<file path="src/rtl/canvas_grid_ctrl.sv">
// rtl/canvas_grid_ctrl.sv - cell-grid paint/erase/clear controller driving a pixel plotter.
// Optional bitmap readout port enabled by CANVAS_READOUT_EN.
module canvas_grid_ctrl #(
  parameter int          GRID_W = 14,
  parameter int          GRID_H = 14,
  parameter int          CELL   = 10,
  parameter int          X0     = 89,
  parameter int          Y0     = 33,
  parameter logic [14:0] INK    = 15'h7FFF,
  parameter logic [14:0] BG     = 15'h0000
) (
  input  logic                             CLOCK_50,
  input  logic                             resetn,
  input  logic [8:0]                       mouse_x,
  input  logic [8:0]                       mouse_y,
  input  logic                             left_click,
  input  logic                             right_click,
  input  logic                             clear_req,
  input  logic [$clog2(GRID_W*GRID_H)-1:0] rd_addr,
  output logic                             rd_data,
  output logic [8:0]                       vga_x,
  output logic [8:0]                       vga_y,
  output logic [14:0]                      vga_color,
  output logic                             vga_plot,
  output logic                             busy,
  output logic                             done
);
  localparam int N  = GRID_W * GRID_H;
  localparam int AW = $clog2(N);

  localparam logic [9:0] X_LO    = 10'(X0);
  localparam logic [9:0] X_HI    = 10'(X0 + GRID_W * CELL);
  localparam logic [9:0] Y_LO    = 10'(Y0);
  localparam logic [9:0] Y_HI    = 10'(Y0 + GRID_H * CELL);
  localparam logic [8:0] X0_9    = 9'(X0);
  localparam logic [8:0] Y0_9    = 9'(Y0);
  localparam logic [8:0] CELL_9  = 9'(CELL);
  localparam logic [8:0] CELL_M1 = 9'(CELL - 1);
  localparam logic [8:0] CW_M1   = 9'(GRID_W * CELL - 1);
  localparam logic [8:0] CH_M1   = 9'(GRID_H * CELL - 1);

  typedef enum logic [2:0] {IDLE, MAP, CHECK, FILL, CLEAR, FIN} state_t;

  state_t        state, state_nxt;
  logic [N-1:0]  bitmap;
  logic          pend_clr;
  logic          mode;
  logic [8:0]    cap_x, cap_y;
  logic [8:0]    rem_x, rem_y;
  logic [8:0]    base_x, base_y;
  logic [8:0]    px, py;
  logic [AW-1:0] col, row, idx;
  logic          click, in_canvas, map_done, cur_bit;
  logic [8:0]    x_last, y_last;
  logic          x_end, scan_end;

  assign click     = left_click | right_click;
  assign in_canvas = ({1'b0, mouse_x} >= X_LO) && ({1'b0, mouse_x} < X_HI) &&
                     ({1'b0, mouse_y} >= Y_LO) && ({1'b0, mouse_y} < Y_HI);
  assign map_done  = (rem_x < CELL_9) && (rem_y < CELL_9);
  assign idx       = AW'(row * GRID_W) + col;
  assign cur_bit   = bitmap[idx];

  // Same raster counter serves both a single cell and the whole canvas.
  assign x_last   = (state == CLEAR) ? CW_M1 : CELL_M1;
  assign y_last   = (state == CLEAR) ? CH_M1 : CELL_M1;
  assign x_end    = (px == x_last);
  assign scan_end = x_end && (py == y_last);

  always_ff @(posedge CLOCK_50 or negedge resetn) begin
    if (!resetn) state <= IDLE;
    else         state <= state_nxt;
  end

  always_comb begin
    state_nxt = state;
    vga_plot  = 1'b0;
    vga_x     = '0;
    vga_y     = '0;
    vga_color = '0;
    busy      = (state != IDLE);
    done      = 1'b0;
    case (state)
      IDLE: begin
        if (clear_req || pend_clr)   state_nxt = CLEAR;
        else if (click && in_canvas) state_nxt = MAP;
      end
      MAP:   if (map_done) state_nxt = CHECK;
      CHECK: state_nxt = (cur_bit == mode) ? IDLE : FILL;
      FILL: begin
        vga_plot  = 1'b1;
        vga_x     = base_x + px;
        vga_y     = base_y + py;
        vga_color = mode ? INK : BG;
        if (scan_end) state_nxt = FIN;
      end
      CLEAR: begin
        vga_plot  = 1'b1;
        vga_x     = base_x + px;
        vga_y     = base_y + py;
        vga_color = BG;
        if (scan_end) state_nxt = FIN;
      end
      FIN: begin
        done      = 1'b1;
        state_nxt = IDLE;
      end
      default: state_nxt = IDLE;
    endcase
  end

  always_ff @(posedge CLOCK_50 or negedge resetn) begin
    if (!resetn) begin
      bitmap   <= '0;
      pend_clr <= 1'b0;
      mode     <= 1'b0;
      cap_x    <= '0;
      cap_y    <= '0;
      rem_x    <= '0;
      rem_y    <= '0;
      base_x   <= '0;
      base_y   <= '0;
      px       <= '0;
      py       <= '0;
      col      <= '0;
      row      <= '0;
    end else begin
      if (clear_req && (state != IDLE)) pend_clr <= 1'b1;
      case (state)
        IDLE: begin
          if (clear_req || pend_clr) begin
            bitmap   <= '0;
            pend_clr <= 1'b0;
            base_x   <= X0_9;
            base_y   <= Y0_9;
            px       <= '0;
            py       <= '0;
          end else if (click && in_canvas) begin
            cap_x <= mouse_x;
            cap_y <= mouse_y;
            rem_x <= mouse_x - X0_9;
            rem_y <= mouse_y - Y0_9;
            col   <= '0;
            row   <= '0;
            mode  <= left_click;
          end
        end
        MAP: begin
          if (rem_x >= CELL_9) begin
            rem_x <= rem_x - CELL_9;
            col   <= col + 1'b1;
          end
          if (rem_y >= CELL_9) begin
            rem_y <= rem_y - CELL_9;
            row   <= row + 1'b1;
          end
        end
        CHECK: begin
          // Cell origin is the cursor minus its in-cell remainder.
          if (cur_bit != mode) begin
            bitmap[idx] <= mode;
            base_x      <= cap_x - rem_x;
            base_y      <= cap_y - rem_y;
            px          <= '0;
            py          <= '0;
          end
        end
        FILL, CLEAR: begin
          if (x_end) begin
            px <= '0;
            py <= py + 1'b1;
          end else begin
            px <= px + 1'b1;
          end
        end
        default: ;
      endcase
    end
  end

`ifdef CANVAS_READOUT_EN
  localparam logic [AW:0] N_EXT = (AW + 1)'(N);
  assign rd_data = ({1'b0, rd_addr} < N_EXT) ? bitmap[rd_addr] : 1'b0;
`else
  logic unused_rd_addr;
  assign unused_rd_addr = ^rd_addr;
  assign rd_data        = 1'b0;
`endif

endmodule

</file>
<file path="config.mk">
export PLATFORM = asap7
export DESIGN_NAME = canvas_grid_ctrl
export DESIGN_NICKNAME = d
export VERILOG_FILES = /design/src/rtl/canvas_grid_ctrl.sv
export SDC_FILE = /design/constraint.sdc
export NUM_CORES = 1
export LEC_CHECK = 0
export BUFFER_PORTS_ARGS = -buffer_cell BUFx2_ASAP7_75t_R
export CAP_MARGIN = 10
export CORE_UTILIZATION = 45
export CORNER = BC
export CTS_BUF_LIST = BUFx8_ASAP7_75t_R
export DETAILED_ROUTE_END_ITERATION = 12
export GPL_ROUTABILITY_DRIVEN = 0
export PLACE_DENSITY = 0.66
export SYNTH_ARGS = -nofsm -noshare
export SYNTH_HDL_FRONTEND = slang
export SYNTH_SLANG_ARGS = --single-unit
</file>
<file path="constraint.sdc">
# times in ps, capacitances in fF
create_clock -name CLOCK_50 -period 760 [get_ports CLOCK_50]
set_input_delay 152 -clock CLOCK_50 [delete_from_list [all_inputs] [get_ports CLOCK_50]]
set_output_delay 152 -clock CLOCK_50 [all_outputs]
set_load 0.5 [all_outputs]
</file>
# Yosys cells after proc, flatten, opt, wreduce, memory -nomap -nowiden
# Cells that the tools add are included.
[classes]
n_bitwise = 2
order_cmp = 10
mux = 50
n_eq_ne = 19
addsub = 13
multipliers = 1
n_reduce_logical = 22
[op_table]
columns = ["op", "count"]
rows = [
  ["2-to-1 mux 196 bit", 2],
  ["one-hot mux 196 bit (2 select lines)", 1],
  ["bitwise mux 196 bit", 1],
  ["2-to-1 mux 9 bit", 16],
  ["one-hot mux 9 bit (2 select lines)", 4],
  ["one-hot mux 9 bit (3 select lines)", 2],
  ["2-to-1 mux 8 bit", 5],
  ["one-hot mux 8 bit (2 select lines)", 2],
  ["2-to-1 mux 15 bit", 2],
  ["adder 9 x 1 -> 9 bit (second input constant)", 2],
  ["adder 9 bit", 2],
  ["== test 9 x 8 -> 1 bit", 2],
  [">= comparator 9 x 4 -> 1 bit (second input constant)", 2],
  ["less-than comparator 9 x 4 -> 1 bit (second input constant)", 2],
  ["less-than comparator 9 x 8 -> 1 bit (second input constant)", 2],
  ["subtractor 9 x 4 -> 9 bit (second input constant)", 2],
  ["subtractor 9 bit", 2],
  ["adder 8 x 1 -> 8 bit (second input constant)", 2],
  ["!= test 2 bit (second input constant)", 7],
  ["2-to-1 mux 3 bit", 4],
  ["one-hot mux 3 bit (4 select lines)", 1],
  ["AND reduction 3 bit", 4],
  ["AND reduction 4 bit", 3],
  [">= comparator 9 x 6 -> 1 bit (second input constant)", 1],
  ["other kinds (26)", 44],
]
[word_totals]
reg_bits = 289
output_inout_bits = 37
input_bits = 31

# Depth between registers and ports, before layout
# Gate-level depths: netlist of run 1.
[logic_depth]
depth_word = 9
mapped_depth = 22
ltp_nobuf = 19

# Least setup slack after synthesis of run 1
# No wires, ideal clock.
[synth_timing]
path_type = "register -> register"
startpoint = "register row[2]"
endpoint = "register base_x[4]"
setup_slack_ps = 169.8
required_time_ps = 745.3
stages_incl_launch_ff = 23
synth_period_minus_slack_ps = 590.2
arrival_time_ps = 575.5
path_buffers = 3
path_cell_list = "DFFASRHQNx1 > FAx1 > AO21x1 > AO22x1 > AO32x1 > FAx1 > INVx1 > FAx1 > FAx1 > XOR2x2 > XNOR2x2 > XNOR2x2 > INVx1 > AND4x1 > AO32x1 > OR4x1 > XNOR2x1 > AO32x1 > BUFx6f > BUFx4f > BUFx3 > NAND2x1 > OA21x2"
[synth_via]
elab_chain_cells = 7
[synth_rtl]
columns = ["item", "line_no", "source"]
rows = [
  ["start: declaration", "52", "logic [AW-1:0] col, row, idx;"],
  ["start signal: assignment", "155", "row <= row + 1'b1;"],
  ["multiplier 8 x 3 -> 7 bit", "61", "assign idx = AW'(row * GRID_W) + col;"],
  ["adder 8 bit", "61", ""],
  ["binary-select mux 1 bit (select 8 bit)", "62", "assign cur_bit = bitmap[idx];"],
  ["2-to-1 mux 1 bit (implied by the code)", "62", ""],
  ["!= test 1 bit", "160", "if (cur_bit != mode) begin"],
  ["!= test 2 bit (no line)", "n/a", ""],
  ["AND reduction 3 bit (no line)", "n/a", ""],
  ["end signal: assignment", "162", "base_x <= cap_x - rem_x;"],
  ["end: declaration", "50", "logic [8:0] base_x, base_y;"],
]
# Every way passes these cells. The select of a mux whose other input is x is not followed.
# A chain may end at the register's enable or synchronous reset.

# Final worst setup path of run 1
[layout_timing]
startpoint = "register row[2]"
endpoint = "register bitmap[54]"
[layout_via]
elab_chain_cells = 9
[layout_rtl]
columns = ["item", "line_no", "source"]
rows = [
  ["multiplier 8 x 3 -> 7 bit *", "61", ""],
  ["adder 8 bit *", "61", ""],
  ["less-than comparator 8 x 9 -> 1 bit (implied by the code) / >= comparator 8 x 1 -> 1 bit (equally long branches)", "161", "bitmap[idx] <= mode;"],
  ["logical AND 1 bit (implied by the code)", "161", ""],
  ["2-to-1 mux 1 bit (implied by the code)", "161", ""],
  ["demux 1 bit (select 8 bit)", "161", ""],
  ["bitwise mux 196 bit", "161", ""],
  ["2-to-1 mux 196 bit", "160", ""],
  ["one-hot mux 196 bit (2 select lines)", "129", "case (state)"],
  ["end signal: indexed assignment", "161", ""],
  ["end: declaration", "45", "logic [N-1:0] bitmap;"],
]
# Mark *: on every way between the ends. The rest lies on a longest branch, timed or not. The select of a mux whose other input is x is not followed.

==> results of run 1 <==
-- power groups by stage --
stage                     combinational, µW  clock, µW  sequential [µW]
final                                  39.5        484              462
after global routing                   42.4        508              462
after CTS                              39.0        489              462
after detailed placement               39.0          0              472
after global placement                 38.9          0              472
after floorplan                        21.9          0              471
-- through the flow --
step	worst slack [ps]	total power, µW	area (µm²)
2_1_floorplan	170	493	286
3_3_place_gp	82.7	511	283
3_5_place_dp	77.8	511	283
4_1_cts	71.7	990	291
5_1_grt	45.4	1010	292
6_report	65.6	986	292
-- registers in the layout, indices dropped and copies added (netlist names) --
| name | flops |
|---|---|
| base_x | 9 |
| base_y | 9 |
| bitmap | 196 |
| cap_x | 9 |
| cap_y | 9 |
| col | 8 |
| mode | 1 |
| pend_clr | 1 |
| px | 9 |
| py | 9 |
| rem_x | 9 |
| rem_y | 9 |
| row | 7 |
| state | 3 |
-- worst max-delay path, delay by kind of cell, from the launching register on --
family / cells / cell delay [ps]
flip-flops: 1 / 68
XOR/XNOR: 4 / 103
AO/OA/AOI/OAI: 6 / 160
adder cells (fa/ha/maj): 4 / 157
buffers and inverters: 3 / 55
AND/OR/NAND/NOR: 3 / 109
-- metal layers --
metal / global-route usage (%) / share of wire (%)
M2: 26.3 / 37
M6: 0 / 0.016
M3: 20.9 / 49
M7: 0 / 0
M4: 2.08 / 11
M5: 2.01 / 2.4
-- cell usage in the layout, fill, tap and decap left out, types with 7 or more instances in the layout --
cell type,count
XOR2x2,16
NAND2x1,110
OR2x2,18
INVx1,185
OA21x2,23
AOI21x1,207
AND3x2,7
OR3x1,38
OA211x2,96
BUFx6f,10
BUFx2,57
DFFASRHQNx1,288
AND4x1,20
AO21x1,448
AO32x1,13
AND2x2,64
BUFx8,44
BUFx3,19
OAI21x1,32
AND3x1,82
OR4x1,9
NOR2x1,64
XNOR2x2,25
TIEHIx1,288
MAJx2,10
AO21x2,10
FAx1,33
OA33x2,14
-- final cells by class --
cell class / count / area (µm²)
Clock buffer: 44 / 7.70
Sequential cell: 288 / 109
Timing Repair Buffer: 88 / 7.71
Tie cell: 289 / 12.6
Tap cell: 180 / 5.25
Multi-Input combinational cell: 1367 / 141
Clock inverter: 21 / 1.08
Fill cell: 3037 / 305
Inverter: 172 / 7.52
-- final timing paths --
kind | from | to
setup / recovery | row[2] | bitmap[54]
hold / removal | row[5] | row[5]
setup reg to reg | row[2] | bitmap[54]
hold reg to reg | row[5] | row[5]
max in group asynchronous | resetn | bitmap[58]
min in group asynchronous | resetn | rem_y[2]
-- logic make-up after synthesis --
group,share of synthesized area [%]
buffers and inverters,8.44
flip-flops,40.0
AO/OA/AOI/OAI,32.4
other,0.0320
XOR/XNOR,2.54
AND/OR/NAND/NOR,13.7
adder cells (fa/ha/maj),2.95
==> out/results.txt, run 1 <==
Post-DRT Antenna Nets = 0
Pwr Density = 3380 mW/mm²
cells after synthesis = 2022
initial core utilization = 45.7%
cts repair resizes = 0
prevailing post-synth register cell = DFFASRHQNx1
Die Ht = 26.6 µm
CP max-delay cell = DFFASRHQNx1
Remaining DRCs = 0
WL M4 = 698 µm
hold slack final = 38.5 ps
first-pass GRT wire length = 9580 µm
final WL = 6210 µm
top-count cell post-synth = AO21x1
ys async rst share = 100%
Max Cap Viol = 0
CTS sink count = 288
R2R Setup Slk = 66 ps
synth top area cells = DFFASRHQNx1 40%, AO21x1 14%, AOI21x1 8.8%
DRT iter0 DRCs = 545
Port Buffer Count = 58
critical path arrival = 742 ps
largest net degree at the start of global routing = 161
CTS Root Cell = BUFx8
Total GRT Usage = 10.5%
Synthesis Warnings = 1
Tcrit/Tclk final = 91.4%
most frequent CP cell = FAx1
core area = 597 µm²
WL/cell = 2.53 µm
Clock power frac = 49.1%
row cnt = 90
peak supply drop = 1.12 mV
fin nets = 2306
clk buf depth = 3
Final Setup Violations = 0
sequential power share = 46.9%
CTS clk-pin slew, worst paths = 11 ps
CP Data Required Time = 808 ps
CP max stage delay = 68 ps
Static Leak = 0.188 µW
gr ovfl total = 0
post-CTS setup buffer count = 0
vias = 19900
Int Power = 738 µW
final HPWL from detailed placement = 3790 µm
Synth cell types = 41
Mapped Area = 273 µm²
Top Ports = 68
Hold Crit Depth = 1
crit-path max FO = 21
Final Hold Fails = 0
Synth area leader = DFFASRHQNx1
final std cells w/o fill = 2449
CTS buffer count = 36
drt pass-1 iters = 4
# placed instances = 2383
critical path endpoint category = flop
setup_tns = 0 ps
n_diodes = 0
CTS tree = built
combinational power share = 4.0%
RSZ-0062 raised after global routing = no
M2 wire length = 2320 µm
kind of critical path = flop to flop
Tmin final = 694 ps
Fmax achieved = 1440 MHz
Max-slew headroom = 26.0%
vias in the first global route = 17500
Synth Area per Inst = 0.135 µm²
Max H-tree Level = 2
Post-CTS Hold Fix Bufs = 0
Synth top area share = 40.0%
M3 wire len = 3030 µm
Critical Path, Cell by Cell = FAx1 > AO21x1 > AO22x1 > AO32x1 > FAx1 > FAx1 > INVx1 > FAx1 > XOR2x2 > XNOR2x2 > XNOR2x2 > INVx1 > AND4x1 > AO32x1 > OR4x1 > XNOR2x1 > AO32x2 > BUFx6f > AND3x1 > AO21x1
reg2reg path depth = 20
share of layout cells above drive strength 1 = 19.0%
area grow syn2layout = 6.89%
Post-synth top cells = 448 x AO21x1, 288 x DFFASRHQNx1, 207 x AOI21x1, 172 x INVx1, 142 x BUFx2
worst-skew pair later-pin latency = 64 ps
register area share after synthesis = 40.0%
Final Util = 48.9%
Switch Pwr = 247 µW
Die ar. = 709 µm²
Critical Path Source Type = flop
worst hold path class = flop to flop
Worst-Margin Slew = 237 ps
status = completed
Die W = 26.6 µm
switching part of the total power = 25.1%
Clock Skew = 4.49 ps
Pins Over Slew Limit = 0
DR vias/cell = 8.11
register bit total from synthesis = 288
(Power assumes the default switching activity.)
==> run 2, diff against run 1 <==
Settings changed: CELL_PAD_IN_SITES_DETAIL_PLACEMENT from default to 1, CELL_PAD_IN_SITES_GLOBAL_PLACEMENT from default to 2, CORE_UTILIZATION 45 to 44, PLACE_DENSITY 0.66 to 0.81.
==> out/results.txt, run 2 (synthesis gave the netlist of run 1 again) <==
clk buf depth = 3 (unchanged)
Critical Path, Cell by Cell = FAx1 > AO21x1 > AO22x1 > AO32x1 > FAx1 > FAx1 > INVx1 > FAx1 > XOR2x2 > XNOR2x2 > XNOR2x2 > INVx1 > AND4x1 > AO32x1 > OR4x1 > XNOR2x1 > AO32x2 > BUFx6f > AND3x1 > AO21x1
worst path bufs/invs = 3 (unchanged)
worst hold path class = flop to flop
fillers = 4045 (+33%)
DRT iter0 DRCs = 627 (+15%)
Post-DRT Antenna Nets = 0 (unchanged)
CP max stage delay = 68 ps (about the same)
Total GRT Usage = 11.3% (+0.85 points)
Final Setup Violations = 0 (unchanged)
Worst-Margin Slew = 218 ps (-18.8 ps)
Die W = 26.9 µm (+1.0%)
most frequent CP cell = FAx1
post-CTS setup buffer count = 0 (unchanged)
Tcrit/Tclk final = 89.8% (-1.5 points)
Die ar. = 724 µm² (+2.1%)
Clock Skew = 4.95 ps (+0.459 ps)
DR vias/cell = 8.21 (+1.3%)
CTS clk-pin slew, worst paths = 12 ps (about the same)
peak supply drop = 1.19 mV (+6.1%)
critical path's top delay family = compound AO/OA/AOI/OAI gates
critical path endpoint category = flop
RSZ-0062 raised after global routing = no
gr ovfl total = 0 (unchanged)
largest net degree at the start of global routing = 113 (-30%)
crit-path max FO = 19 (-9.5%)
final WL = 6880 µm (+11%)
Critical Path Source Type = flop
Biggest register = bitmap
CP Data Required Time = 808 ps (about the same)
Max-slew headroom = 31.8% (+5.9 points)
Port Buffer Count = 58 (unchanged)
drt pass-1 iters = 5 (+1)
row cnt = 91 (+1.1%)
setup_tns = 0 ps (unchanged)
CTS Root Cell = BUFx8
CTS tree = built
final HPWL from detailed placement = 4210 µm (+11%)
commonest cells after routing, fill and taps aside = 448 x AO21x1, 288 x DFFASRHQNx1, 288 x TIEHIx1
WL/cell = 2.81 µm (+11%)
first-pass GRT wire length = 10500 µm (+9.7%)
share of layout cells above drive strength 1 = 19.1% (+0.12 points)
cts repair resizes = 0 (unchanged)
Fmax achieved = 1460 MHz (+1.7%)
Max H-tree Level = 2 (unchanged)
Top Ports = 68 (unchanged)
fin nets = 2308 (+0.087%)
Final Hold Fails = 0 (unchanged)
vias in the first global route = 18600 (+5.9%)
vias = 20100 (+1.4%)
Max Cap Viol = 0 (unchanged)
Overall Power = 1040 µW (+5.5%)
most common cell after layout, fill and taps aside = AO21x1
initial core utilization = 44.7% (-0.99 points)
area grow syn2layout = 7.22%
critical path arrival = 731 ps (-11 ps)
max reg flops = 196 (unchanged)
Die Ht = 26.9 µm (+1.0%)
Final Util = 48.0% (-0.92 points)
n_diodes = 0 (unchanged)
kind of critical path = flop to flop
status = completed
Post-CTS Hold Fix Bufs = 0 (unchanged)
core area = 610 µm² (+2.2%)
worst-skew pair later-pin latency = 65 ps (about the same)
CTS sink count = 288 (unchanged)
Pins Over Slew Limit = 0 (unchanged)
Remaining DRCs = 0 (unchanged)
Static Leak = 0.188 µW (about the same)
CP max-delay cell = DFFASRHQNx1
CTS buffer count = 38 (+5.6%)
Pwr Density = 3550 mW/mm² (+5.1%)
Tmin final = 683 ps (-11.6 ps)
-- run 2: cell types whose count changed in the layout (fill, tap and decap cells not counted), sizes merged --
| cell | change |
|---|---|
| BUF | +9 |
| INV | -7 |
-- run 2: per-stage QoR --
| stage | cell area (µm²) | worst slack (ps) | cells | hold slack [ps] |
|---|---|---|---|---|
| 2_1_floorplan | 286 | 170 | 2309 | 36.9 |
| 3_3_place_gp | 283 | 85.9 | 2386 | 38.0 |
| 3_5_place_dp | 283 | 84.6 | 2386 | 39.6 |
| 4_1_cts | 293 | 81.0 | 2453 | 39.9 |
| 5_1_grt | 293 | 45.7 | 2453 | 40.5 |
| 6_report | 293 | 77.2 | 2453 | 39.4 |
-- run 2: final timing paths --
path | depth (start not counted) | slack, ps | start | end
setup / recovery | 20 | 77 | row[2] | bitmap[53]
hold / removal | 1 | 39 | row[5] | row[5]
setup reg to reg | 20 | 77 | row[2] | bitmap[53]
hold reg to reg | 1 | 39 | row[5] | row[5]
max in group asynchronous | 2 | 505 | resetn | bitmap[121]
min in group asynchronous | 1 | 93 | resetn | cap_y[7]
-- run 2: power by group --
group | switching (µW) | internal [µW] | total [µW]
clock | 221 | 317 | 538
sequential | 0.00000000000000944 | 462 | 462
combinational | 31.5 | 8.34 | 40.0
total | 252 | 787 | 1040
-- run 2: layout make-up --
cell class / instances / area [µm²] / share of cell area [%]
clock buffer: 53 / 9.27 / 3.17
clock inverter: 14 / 0.642 / 0.219
inverter: 172 / 7.52 / 2.57
multi-input combinational: 1367 / 141 / 48.1
sequential: 288 / 109 / 37.3
tap: 182 / 5.31 / 1.81
tie: 289 / 12.6 / 4.32
timing repair buffer: 88 / 7.39 / 2.53
-- run 2: per-layer routing --
layer / track usage (%) / part of all wire [%] / wire (µm)
M2: 28.3 / 40 / 2750
M3: 22.7 / 49 / 3370
M4: 2.67 / 9.4 / 646
M5: 1.67 / 1.7 / 119
M6: 0 / 0 / 0
M7: 0 / 0 / 0
==> run 3, diff against run 2 <==
Settings changed: ABC_AREA from default to 1, CORE_UTILIZATION 44 to 43, PLACE_DENSITY 0.81 to 0.8.
==> out/results.txt, run 3 <==
first-pass GRT wire length = 12700 µm (+21%)
Pwr Density = 2530 mW/mm² (-29%)
Synth area leader = DFFASRHQNx1
max reg flops = 196 (unchanged)
Final Setup Violations = 0 (unchanged)
n_diodes = 0 (unchanged)
DR vias/cell = 7.76 (-5.4%)
Tcrit/Tclk final = 90.2% (+0.31 points)
Static Leak = 0.188 µW (+0.12%)
Synthesis Warnings = 1 (unchanged)
Remaining DRCs = 0 (unchanged)
vias = 24200 (+20%)
Synth Area per Inst = 0.127 µm² (-6.0%)
Post-CTS Hold Fix Bufs = 0 (unchanged)
Synth cell types = 39 (-4.9%)
WL M4 = 521 µm (-19%)
Tmin final = 685 ps (+2.37 ps)
WL/cell = 2.65 µm (-5.5%)
CP max-delay cell = FAx1
final HPWL from detailed placement = 5140 µm (+22%)
post-synthesis simple-gate area fraction = 31.0% (+17 points)
Biggest register = bitmap
CP Data Required Time = 817 ps (+8 ps)
peak supply drop = 1.01 mV (-15%)
M2 wire length = 3280 µm (+19%)
register bit total from synthesis = 288 (unchanged)
xor/xnor share of the synthesized area = 1.72% (-0.81 points)
Top Ports = 68 (unchanged)
CTS sink count = 288 (unchanged)
cells after synthesis = 2639 (+31%)
crit-path max FO = 44 (+25)
setup_tns = 0 ps (unchanged)
kind of critical path = flop to flop
M3 wire len = 4320 µm (+28%)
Worst-Margin Slew = 253 ps (+35.4 ps)
post-CTS setup buffer count = 0 (unchanged)
core area = 775 µm² (+27%)
CP startpoint = row[0]
Reg-to-Reg Start = row[0]
Max Cap Viol = 0 (unchanged)
CTS clk-pin slew, worst paths = 12 ps (about the same)
commonest cells after routing, fill and taps aside = 526 x NOR2x1, 293 x OAI21x1, 290 x NAND2x1
Post-DRT Antenna Nets = 0 (unchanged)
Mapped Area = 335 µm² (+23%)
Multi-input gate area = 200 µm² (+42%)
largest net degree at the start of global routing = 89 (-21%)
prevailing post-synth register cell = DFFASRHQNx1
Synth top area share = 32.6% (-7.4 points)
Critical Path Source Type = flop
Total GRT Usage = 11.1% (-0.21 points)
CP max stage delay = 94 ps (+26 ps)
register area = 109 µm² (unchanged)
Max-slew headroom = 20.8% (-11 points)
final WL = 8250 µm (+20%)
Clock Skew = 4.79 ps (-0.162 ps)
initial core utilization = 43.2% (-1.5 points)
drt pass-1 iters = 4 (-1)
fin nets = 2895 (+25%)
status = completed
Port Buffer Count = 58 (unchanged)
Final Hold Fails = 0 (unchanged)
register area share after synthesis = 32.6% (-7.4 points)
Die W = 29.9 µm (+11%)
R2R Setup Slk = 75 ps (-2 ps)
worst hold start = bitmap[140]
critical path endpoint category = flop
gr ovfl total = 0 (unchanged)
vias in the first global route = 23200 (+25%)
share of layout cells above drive strength 1 = 9.78% (-9.3 points)
Post-synth top cells = 526 x NOR2x1, 293 x OAI21x1, 290 x NAND2x1, 288 x DFFASRHQNx1, 286 x AOI21x1
Pins Over Slew Limit = 0 (unchanged)
most frequent CP cell = NAND2x1
Adder-Cell Fraction of Synth Area = 2.05% (-0.90 points)
Die Ht = 29.9 µm (+11%)
critical path arrival = 742 ps (+11 ps)
Fmax achieved = 1460 MHz (-0.35%)
Die ar. = 895 µm² (+24%)
row cnt = 103 (+13%)
most common cell after layout, fill and taps aside = NOR2x1
DRT iter0 DRCs = 376 (-40%)
clk buf depth = 3 (unchanged)
top-count cell post-synth = NOR2x1
Critical Path, Cell by Cell = XOR2x2 > AO21x1 > AO32x1 > FAx1 > FAx1 > INVx1 > AOI21x1 > BUFx3 > NAND2x1 > AOI21x1 > NOR3x1 > NAND2x1 > AOI211x1 > BUFx6f > BUFx6f > NAND2x1 > OAI21x1
Placement Cell Area = 345 µm² (+22%)
worst-skew pair later-pin latency = 65 ps (about the same)
worst hold path class = flop to flop
compound-cell area share of the yosys netlist = 24.8% (-7.6 points)
CTS buffer count = 39 (+2.6%)
Design Area, Final = 354 µm² (+21%)
worst path bufs/invs = 4 (+1)
critical path's top delay family = buffers and inverters
largest family of logic cells by synthesized area = simple AND/OR/NAND/NOR gates
CTS tree = built
cts repair resizes = 0 (unchanged)
ys async rst share = 100% (unchanged)
synth top area cells = DFFASRHQNx1 33%, NOR2x1 14%, OAI21x1 10%
fillers = 5166 (+28%)
CTS Root Cell = BUFx8
RSZ-0062 raised after global routing = no
Max H-tree Level = 2 (unchanged)
area grow syn2layout = 5.55%
==> run 3: cell types whose count changed after synthesis, moves of 24 or more <==
cell / change
AND2x2: -36
AND3x1: +188
AO21x1: -370
AOI21x1: +79
INVx1: -24
NAND2x1: +180
NOR2x1: +462
OA211x2: -94
OA21x2: +24
OAI21x1: +261
OR3x1: -37
==> run 3: routing by layer <==
metal | up-vias | global-route usage, % | part of all wire (%)
M3 | 1021 | 24.0 | 52
M4 | 133 | 1.36 | 6.3
M1 | 8671 | - | -
M5 | 0 | 1.47 | 1.7
M2 | 14300 | 26.8 | 40
M7 | - | 0 | 0
M6 | 0 | 0 | 0
==> run 3: cell type report <==
class                      count  share of cell area, %
tie                          289                   3.57
clock inverter                15                  0.198
multi-input combinational   1965                   56.5
sequential                   288                   30.9
clock buffer                  48                   2.37
timing repair buffer          98                   2.51
inverter                     150                   1.88
tap                          258                   2.13
==> run 3: worst paths after layout <==
check                         endpoint  cells after the start
max in group asynchronous     cap_y[0]                      2
min in group asynchronous    bitmap[7]                      1
min                        bitmap[140]                      1
min reg2reg                bitmap[140]                      1
max                         bitmap[64]                     17
max reg2reg                 bitmap[64]                     17
==> run 3: kinds of logic after synthesis <==
logic type                 count (synthesis)
xor gates and xnor gates                  36
buffers and inverters                    384
DFF                                      288
adders and majority gates                 34
and+or+nand+nor                         1162
other                                      2
AOI/OAI and AO/OA                        733
==> run 3: per-stage QoR <==
| step | total power, µW | util, % | std cells | setup slack (ps) | hold WS [ps] |
|---|---|---|---|---|---|
| after CTS | 899 | 45.6 | 3111 | 94.6 | 38.5 |
| after global routing | 922 | 45.6 | 3111 | 60.6 | 39.3 |
| after global placement | 388 | 44.4 | 3047 | 104 | 37.9 |
| after detailed placement | 388 | 44.5 | 3048 | 97.0 | 38.1 |
| final | 893 | 45.6 | 3111 | 74.8 | 38.2 |
| after floorplan | 370 | - | 2926 | 255 | 36.9 |
==> run 3: power by group <==
| part | internal [µW] | switching [µW] | leakage, µW |
|---|---|---|---|
| Sequential | 338 | 0 | 0.0301 |
| Combinational | 9.33 | 33.0 | 0.151 |
| Clock | 289 | 224 | 0.00760 |
